**src/rtl/mcontr_pkg.sv**
```systemverilog
// Shared definitions for the memory-controller channel client: FSM states and
// default geometry of the channel page buffer.
package mcontr_pkg;

  localparam int PAGE_BITS_DEF     = 8;
  localparam int PAGE_NUM_BITS_DEF = 2;
  localparam int URGENT_THR_DEF    = 3;
  localparam int FRAME_W           = 12;

  typedef enum logic [1:0] {
    ST_IDLE  = 2'd0,
    ST_RUN   = 2'd1,
    ST_DRAIN = 2'd2,
    ST_DONE  = 2'd3
  } chn_state_e;

endpackage

```
**src/rtl/mcontr_page_cnt.sv**
```systemverilog
// Page occupancy counter of the channel buffer: write page, read page and the
// number of full pages waiting for the SDRAM side.
module mcontr_page_cnt
  import mcontr_pkg::*;
#(
  parameter int PAGE_NUM_BITS = PAGE_NUM_BITS_DEF
) (
  input  logic                     clk0,
  input  logic                     rst,
  input  logic                     clr,
  input  logic                     inc,
  input  logic                     dec,
  output logic [PAGE_NUM_BITS:0]   pending,
  output logic [PAGE_NUM_BITS:0]   pending_nxt,
  output logic [PAGE_NUM_BITS-1:0] wr_page,
  output logic [PAGE_NUM_BITS-1:0] rd_page,
  output logic                     full,
  output logic                     empty
);

  localparam logic [PAGE_NUM_BITS:0] CAPACITY = {1'b1, {PAGE_NUM_BITS{1'b0}}};

  logic [PAGE_NUM_BITS:0]   pending_q, pending_d;
  logic [PAGE_NUM_BITS-1:0] wr_page_q, wr_page_d;
  logic [PAGE_NUM_BITS-1:0] rd_page_q, rd_page_d;

  // The caller never raises inc when full or dec when empty.
  always_comb begin
    pending_d = pending_q;
    wr_page_d = wr_page_q;
    rd_page_d = rd_page_q;
    if (clr) begin
      pending_d = '0;
      wr_page_d = '0;
      rd_page_d = '0;
    end else begin
      if (inc) wr_page_d = wr_page_q + 1'b1;
      if (dec) rd_page_d = rd_page_q + 1'b1;
      if (inc && !dec)      pending_d = pending_q + 1'b1;
      else if (dec && !inc) pending_d = pending_q - 1'b1;
    end
  end

  always_ff @(negedge clk0 or posedge rst) begin
    if (rst) begin
      pending_q <= '0;
      wr_page_q <= '0;
      rd_page_q <= '0;
    end else begin
      pending_q <= pending_d;
      wr_page_q <= wr_page_d;
      rd_page_q <= rd_page_d;
    end
  end

  assign pending     = pending_q;
  assign pending_nxt = pending_d;
  assign wr_page     = wr_page_q;
  assign rd_page     = rd_page_q;
  assign full        = (pending_q == CAPACITY);
  assign empty       = (pending_q == '0);

endmodule

```
**src/rtl/mcontr_chn_client.sv**
```systemverilog
// Write-side channel client of the SDRAM arbiter: fills buffer pages and requests
// page transfers. Define MCONTR_CHN_URGENT_EN to build the rq_urgent logic.
module mcontr_chn_client
  import mcontr_pkg::*;
#(
  parameter int PAGE_BITS     = PAGE_BITS_DEF,
  parameter int PAGE_NUM_BITS = PAGE_NUM_BITS_DEF,
  parameter int URGENT_THR    = URGENT_THR_DEF
) (
  input  logic                               clk0,
  input  logic                               rst,
  input  logic                               init,
  input  logic                               frame_start,
  input  logic [FRAME_W-1:0]                 frame_pages,
  input  logic                               wr_stb,
  input  logic                               start,
  output logic                               rq,
  output logic                               rq_urgent,
  output logic [PAGE_NUM_BITS+PAGE_BITS-1:0] wr_addr,
  output logic [PAGE_NUM_BITS-1:0]           rd_page,
  output logic [PAGE_NUM_BITS:0]             pending,
  output logic                               overflow,
  output logic                               spurious,
  output logic                               frame_done,
  output logic                               active
);

  chn_state_e state_q, state_d;
  logic [FRAME_W-1:0]       frame_pages_q, frame_pages_d;
  logic [FRAME_W-1:0]       pages_written_q, pages_written_d;
  logic [PAGE_BITS-1:0]     wcnt_q, wcnt_d;
  logic                     overflow_q, overflow_d;
  logic                     spurious_q, spurious_d;
  logic                     rq_q, rq_d;
  logic                     cnt_clr, page_inc, page_dec;
  logic                     in_frame, accept, req_state;
  logic                     buf_full, buf_empty;
  logic [PAGE_NUM_BITS:0]   pending_nxt;
  logic [PAGE_NUM_BITS-1:0] wr_page;

  mcontr_page_cnt #(.PAGE_NUM_BITS(PAGE_NUM_BITS)) u_page_cnt (
    .clk0        (clk0),
    .rst         (rst),
    .clr         (cnt_clr),
    .inc         (page_inc),
    .dec         (page_dec),
    .pending     (pending),
    .pending_nxt (pending_nxt),
    .wr_page     (wr_page),
    .rd_page     (rd_page),
    .full        (buf_full),
    .empty       (buf_empty)
  );

  // Words are only taken while the frame still owes pages.
  assign in_frame = (state_q == ST_RUN) && (pages_written_q != frame_pages_q);
  assign accept   = in_frame && wr_stb && !buf_full;
  assign page_inc = accept && (wcnt_q == '1);
  assign page_dec = start && !buf_empty;

  always_comb begin
    state_d         = state_q;
    frame_pages_d   = frame_pages_q;
    pages_written_d = pages_written_q;
    wcnt_d          = wcnt_q;
    overflow_d      = overflow_q;
    spurious_d      = spurious_q;
    cnt_clr         = 1'b0;
    if (init) begin
      state_d         = ST_IDLE;
      frame_pages_d   = '0;
      pages_written_d = '0;
      wcnt_d          = '0;
      overflow_d      = 1'b0;
      spurious_d      = 1'b0;
      cnt_clr         = 1'b1;
    end else begin
      if (accept)                   wcnt_d          = wcnt_q + 1'b1;
      if (page_inc)                 pages_written_d = pages_written_q + 1'b1;
      if (in_frame && wr_stb && buf_full) overflow_d = 1'b1;
      if (start && buf_empty)       spurious_d      = 1'b1;
      case (state_q)
        ST_IDLE: begin
          if (frame_start) begin
            state_d         = ST_RUN;
            frame_pages_d   = frame_pages;
            pages_written_d = '0;
            wcnt_d          = '0;
            overflow_d      = 1'b0;
            spurious_d      = 1'b0;
            cnt_clr         = 1'b1;
          end
        end
        ST_RUN:   if (pages_written_q == frame_pages_q) state_d = ST_DRAIN;
        ST_DRAIN: if (buf_empty) state_d = ST_DONE;
        default:  state_d = ST_IDLE;
      endcase
    end
  end

  // Requests look at next-state occupancy and drop for one cycle after a start.
  assign req_state = (state_d == ST_RUN) || (state_d == ST_DRAIN);
  assign rq_d      = req_state && !start && (pending_nxt != '0);

  always_ff @(negedge clk0 or posedge rst) begin
    if (rst) begin
      state_q         <= ST_IDLE;
      frame_pages_q   <= '0;
      pages_written_q <= '0;
      wcnt_q          <= '0;
      overflow_q      <= 1'b0;
      spurious_q      <= 1'b0;
      rq_q            <= 1'b0;
    end else begin
      state_q         <= state_d;
      frame_pages_q   <= frame_pages_d;
      pages_written_q <= pages_written_d;
      wcnt_q          <= wcnt_d;
      overflow_q      <= overflow_d;
      spurious_q      <= spurious_d;
      rq_q            <= rq_d;
    end
  end

`ifdef MCONTR_CHN_URGENT_EN
  localparam logic [PAGE_NUM_BITS:0] URGENT_LVL = (PAGE_NUM_BITS+1)'(URGENT_THR);

  logic rq_urgent_q, rq_urgent_d;

  assign rq_urgent_d = req_state && !start &&
                       ((pending_nxt >= URGENT_LVL) ||
                        ((state_d == ST_DRAIN) && (pending_nxt != '0)));

  always_ff @(negedge clk0 or posedge rst) begin
    if (rst) rq_urgent_q <= 1'b0;
    else     rq_urgent_q <= rq_urgent_d;
  end

  assign rq_urgent = rq_urgent_q;
`else
  // Urgent path compiled out; URGENT_THR only matters in the urgent build.
  if (URGENT_THR > (1 << PAGE_NUM_BITS)) begin : g_thr_never_fires
  end
  assign rq_urgent = 1'b0;
`endif

  assign rq         = rq_q;
  assign wr_addr    = {wr_page, wcnt_q};
  assign overflow   = overflow_q;
  assign spurious   = spurious_q;
  assign frame_done = (state_q == ST_DONE);
  assign active     = (state_q != ST_IDLE);

endmodule

```
**config.mk**
```make
export PLATFORM = asap7
export DESIGN_NAME = mcontr_chn_client
export DESIGN_NICKNAME = d
export VERILOG_FILES = /design/src/rtl/mcontr_pkg.sv /design/src/rtl/mcontr_page_cnt.sv /design/src/rtl/mcontr_chn_client.sv
export SDC_FILE = /design/constraint.sdc
export NUM_CORES = 1
export LEC_CHECK = 0
export BUFFER_PORTS_ARGS = -buffer_cell BUFx2_ASAP7_75t_R
export CAP_MARGIN = 20
export CORE_ASPECT_RATIO = 0.7
export CORE_UTILIZATION = 35
export CORNER = BC
export CTS_BUF_LIST = BUFx8_ASAP7_75t_R
export DETAILED_ROUTE_END_ITERATION = 12
export PLACE_DENSITY = 0.6
export SYNTH_ARGS = -nofsm -noshare
export SYNTH_HDL_FRONTEND = slang
export SYNTH_SLANG_ARGS = --single-unit
```
**constraint.sdc**
```tcl
# times in ps, capacitances in fF
create_clock -name clk0 -period 330 [get_ports clk0]
set_input_delay 49.5 -clock clk0 [delete_from_list [all_inputs] [get_ports clk0]]
set_output_delay 49.5 -clock clk0 [all_outputs]
set_load 2 [all_outputs]
```
==> run summary <==
RSZ-0062 raised after global routing: true
GRT overflow: 0
Post-Place Setup Slack: -69.4 ps
Clock Skew: 3.53 ps
Fill count: 564
# setup viols final: 17
Average wire per standard cell: 1.59 um
Cell Rows: 31
Leak: 29.9 nW
Via Count: 2925
Placed Instances: 395
Power density over the cells: 8780 nW/um^2
Die width: 14.1 um
H-tree levels: 2
Hold_buf cts: 0
1st-iter DRT viols: 52
Switch share: 39.2%
R2R setup slack: 17 ps
Multi-input gate area: 17.1 um^2
Post-Syn Area per Cell: 0.149 um^2
Antenna Cells: 0
Worst Path Required: 196 ps
Max stage delay on crit path: 32 ps
Total wire length: 770 um
Logic pwr share: 18.3%
CTS tree: built
Arrival time at the worst endpoint: 211 ps
Tightest Pin Transition: 61.7 ps
IO Port Bufs: 37
PnR worst setup slack: -15.9 ps
Initial Utilization: 35.5%
Yosys reg bits: 44
Clock share of power: 51.5%
Clk Latency, worst-skew pair: 46 ps
Worst hold stages: 1
Critical path class: input port to flip-flop
DRC: 0
Pwr Total: 0.445 mW
Hold path startpoint: pages_written_q[9]
Routed vias/inst: 6.04
Root Buffer: BUFx8
Yosys warns: 1
Seq pwr share: 30.2%
CP Launch Type: input port
Clock sink count: 44
Non-Filler Instances: 484
TNS Setup: -126 ps
Total die area: 147 um^2
Switch Pwr: 0.174 mW
Overall Global Routing Usage: 6.66%
Core Box Area: 101 um^2
Worst Path Max Fanout: 4
Height of the die: 10.5 um
Max IR drop VDD: 2.74 mV
Netlist cell types: 33
Fin nets: 439
Most used cell, CP: OR3x2
Vias in the first global route: 2946
Crit end category: flip-flop
P_int: 0.271 mW
FF-to-FF End: rq
Largest net degree at the start of global routing: 40
Hold Path Sink: pages_written_q[9]
Seq/Total Area, Yosys: 46.6%
Post-synthesis cell area: 35.8 um^2
Drt first pass iters: 3
Seq. cell area: 16.7 um^2
Layout area overhead: 41.6%
Start of the worst register-to-register path: u_page_cnt.pending[1]
TritonCTS Buffers: 5
First-pass GRT wire length: 1.26 mm
Top Ports: 39
Final-report hold violation count: 0
Status: finished, violations left
Mapped Cells: 240
Layout cell share with drive strength beyond 1: 42.4%
Final antenna-violating net count: 0
Max Root-Sink Buffers: 2
Critical path's slowest cell: OR5x1
Final max-slew violation count: 0
Clock transition at path regs: 8 ps
Final core occ: 50.3%
HPWL Detailed: 513 um
Crit-path cells: BUFx12f, INVx5, OR3x1, OR5x1, OR3x2, OR3x2, XOR2x2, AND2x2
MaxCap Viol Count: 0
Failing checks: negative setup slack
RePlAce Congestion: 0.541
Reg2Reg Depth: 20
Slew Limit Headroom: 80.7%
Min-delay worst type: flip-flop to flip-flop
[final cells by class]
cell class	count	share of cell area (%)
clock buffers	5	1.73
clock inverters	47	4.08
inverters	27	2.59
multi-input cells	156	33.7
flip-flops and latches	44	32.9
well taps	62	3.57
tie cells	45	3.88
repair buffers	98	17.6
[registers in the layout, indices dropped and copies added, names as in the netlist]
register and flops:
frame_pages_q 12, overflow 1, pages_written_q 12, rq 1
spurious 1, state_q 2, u_page_cnt.pending 3, u_page_cnt.rd_page 2
u_page_cnt.wr_page 2, wcnt_q 8
[cell usage in the layout (no fill, tap or decap)]
master and n:
BUFx2 21, AND5x1 1, BUFx6f 8, OR2x2 4, OR4x1 4, NOR2x1 2, OR3x2 2, BUFx3 68
AO21x2 1, NAND3x1 1, INVx2 6, AND3x1 16, AND2x2 14, INVx1 67, OA21x2 3, BUFx8 5
AO21x1 5, INVx5 1, AND3x2 2, OR5x1 3, XNOR2x2 18, BUFx12f 1, TIELOx1 1, OAI21x1 9
OR3x1 18, XNOR2x1 2, OA211x2 18, NAND2x2 1, NAND2x1 20, OR4x2 2, OA31x2 1, AOI21x1 2
AND5x2 1, DFFASRHQNx1 44, XOR2x2 2, AOI211x1 1, TIEHIx1 44, AND4x1 3
[metrics by stage]
step	cell area, um^2	hold slack [ps]
6_report	50.7	45.3
5_1_grt	50.7	46.6
4_1_cts	49.5	45.2
3_5_place_dp	43.7	44.6
3_3_place_gp	43.7	44.5
2_1_floorplan	37.8	41.7
[layer usage]
layer | vias to the layer above | GRT usage, % | wire [um]
M1 | 1125 | - | -
M2 | 1581 | 14.5 | 312
M3 | 158 | 12.0 | 344
M4 | 61 | 3.72 | 76
M5 | 0 | 2.68 | 37
M6 | 0 | 0 | 0
M7 | - | 0 | 0
[worst max-delay path: cells and delay by family]
family,cells,cell delay [ps]
xor+xnor,1,25
simple gates,5,122
buf+inv,2,14
[cell usage after synthesis]
| library cell | number | area share [%] |
|---|---|---|
| INVx2 | 1 | 0.16 |
| AND5x2 | 1 | 0.81 |
| NOR2x1 | 2 | 0.49 |
| NAND3x1 | 1 | 0.45 |
| OR3x1 | 19 | 4.6 |
| AOI211x1 | 1 | 0.49 |
| XNOR2x2 | 18 | 8.1 |
| OA31x2 | 1 | 0.61 |
| INVx1 | 27 | 3.3 |
| AND3x2 | 2 | 0.57 |
| AND3x1 | 16 | 3.9 |
| AOI21x1 | 2 | 0.65 |
| TIELOx1 | 1 | 0.12 |
| OAI21x1 | 9 | 2.9 |
| BUFx2 | 9 | 1.8 |
| AO21x2 | 1 | 0.29 |
| OR4x1 | 4 | 1.1 |
| AND2x2 | 14 | 3.4 |
| TIEHIx1 | 1 | 0.12 |
| AO21x1 | 5 | 1.2 |
| NAND2x1 | 21 | 5.1 |
| OA21x2 | 3 | 0.86 |
| AND4x1 | 3 | 0.86 |
| OR5x1 | 3 | 0.98 |
| DFFASRHQNx1 | 44 | 47 |
| XNOR2x1 | 2 | 0.98 |
| OR3x2 | 1 | 0.29 |
| OR2x2 | 4 | 0.98 |
| OR4x2 | 2 | 0.65 |
| OA211x2 | 18 | 5.9 |
| AND5x1 | 1 | 0.33 |
| BUFx6f | 1 | 0.41 |
| XOR2x2 | 2 | 0.90 |
[what timing repair did]
action                                  4_1_cts  5_1_grt
pin swaps                                     7        9
cloned                                        0        0
endpoints found under the setup margin       26       28
resized for setup                            17       13
setup buffers                                29       10
[cells by family after synthesis]
kind of cell | count (synthesis) | synth area share [%]
and+or+nand+nor | 94 | 24.6
DFF | 44 | 46.6
AOI/OAI and AO/OA | 40 | 12.9
buffers and inverters | 38 | 5.70
xor gates and xnor gates | 22 | 9.93
other | 2 | 0.244
[how the worst max path moves through the flow]
stage / startpoint / to / depth (start not counted)
6_report: wr_stb / pages_written_q[10] / 8
5_1_grt: state_q[1] / active / 2
4_1_cts: wr_stb / pages_written_q[10] / 8
3_5_place_dp: wr_stb / pages_written_q[10] / 8
3_3_place_gp: wr_stb / pages_written_q[6] / 9
2_1_floorplan: wr_stb / pages_written_q[10] / 7
[power groups by stage]
stage | combinational [mW] | sequential, mW | clock [mW]
after floorplan | 0.0575 | 0.136 | 0.0407
after global placement | 0.0741 | 0.137 | 0.0407
after detailed placement | 0.0743 | 0.137 | 0.0407
after CTS | 0.0791 | 0.135 | 0.233
after global routing | 0.0854 | 0.135 | 0.253
final | 0.0814 | 0.135 | 0.229
(Power assumes the default switching activity.)
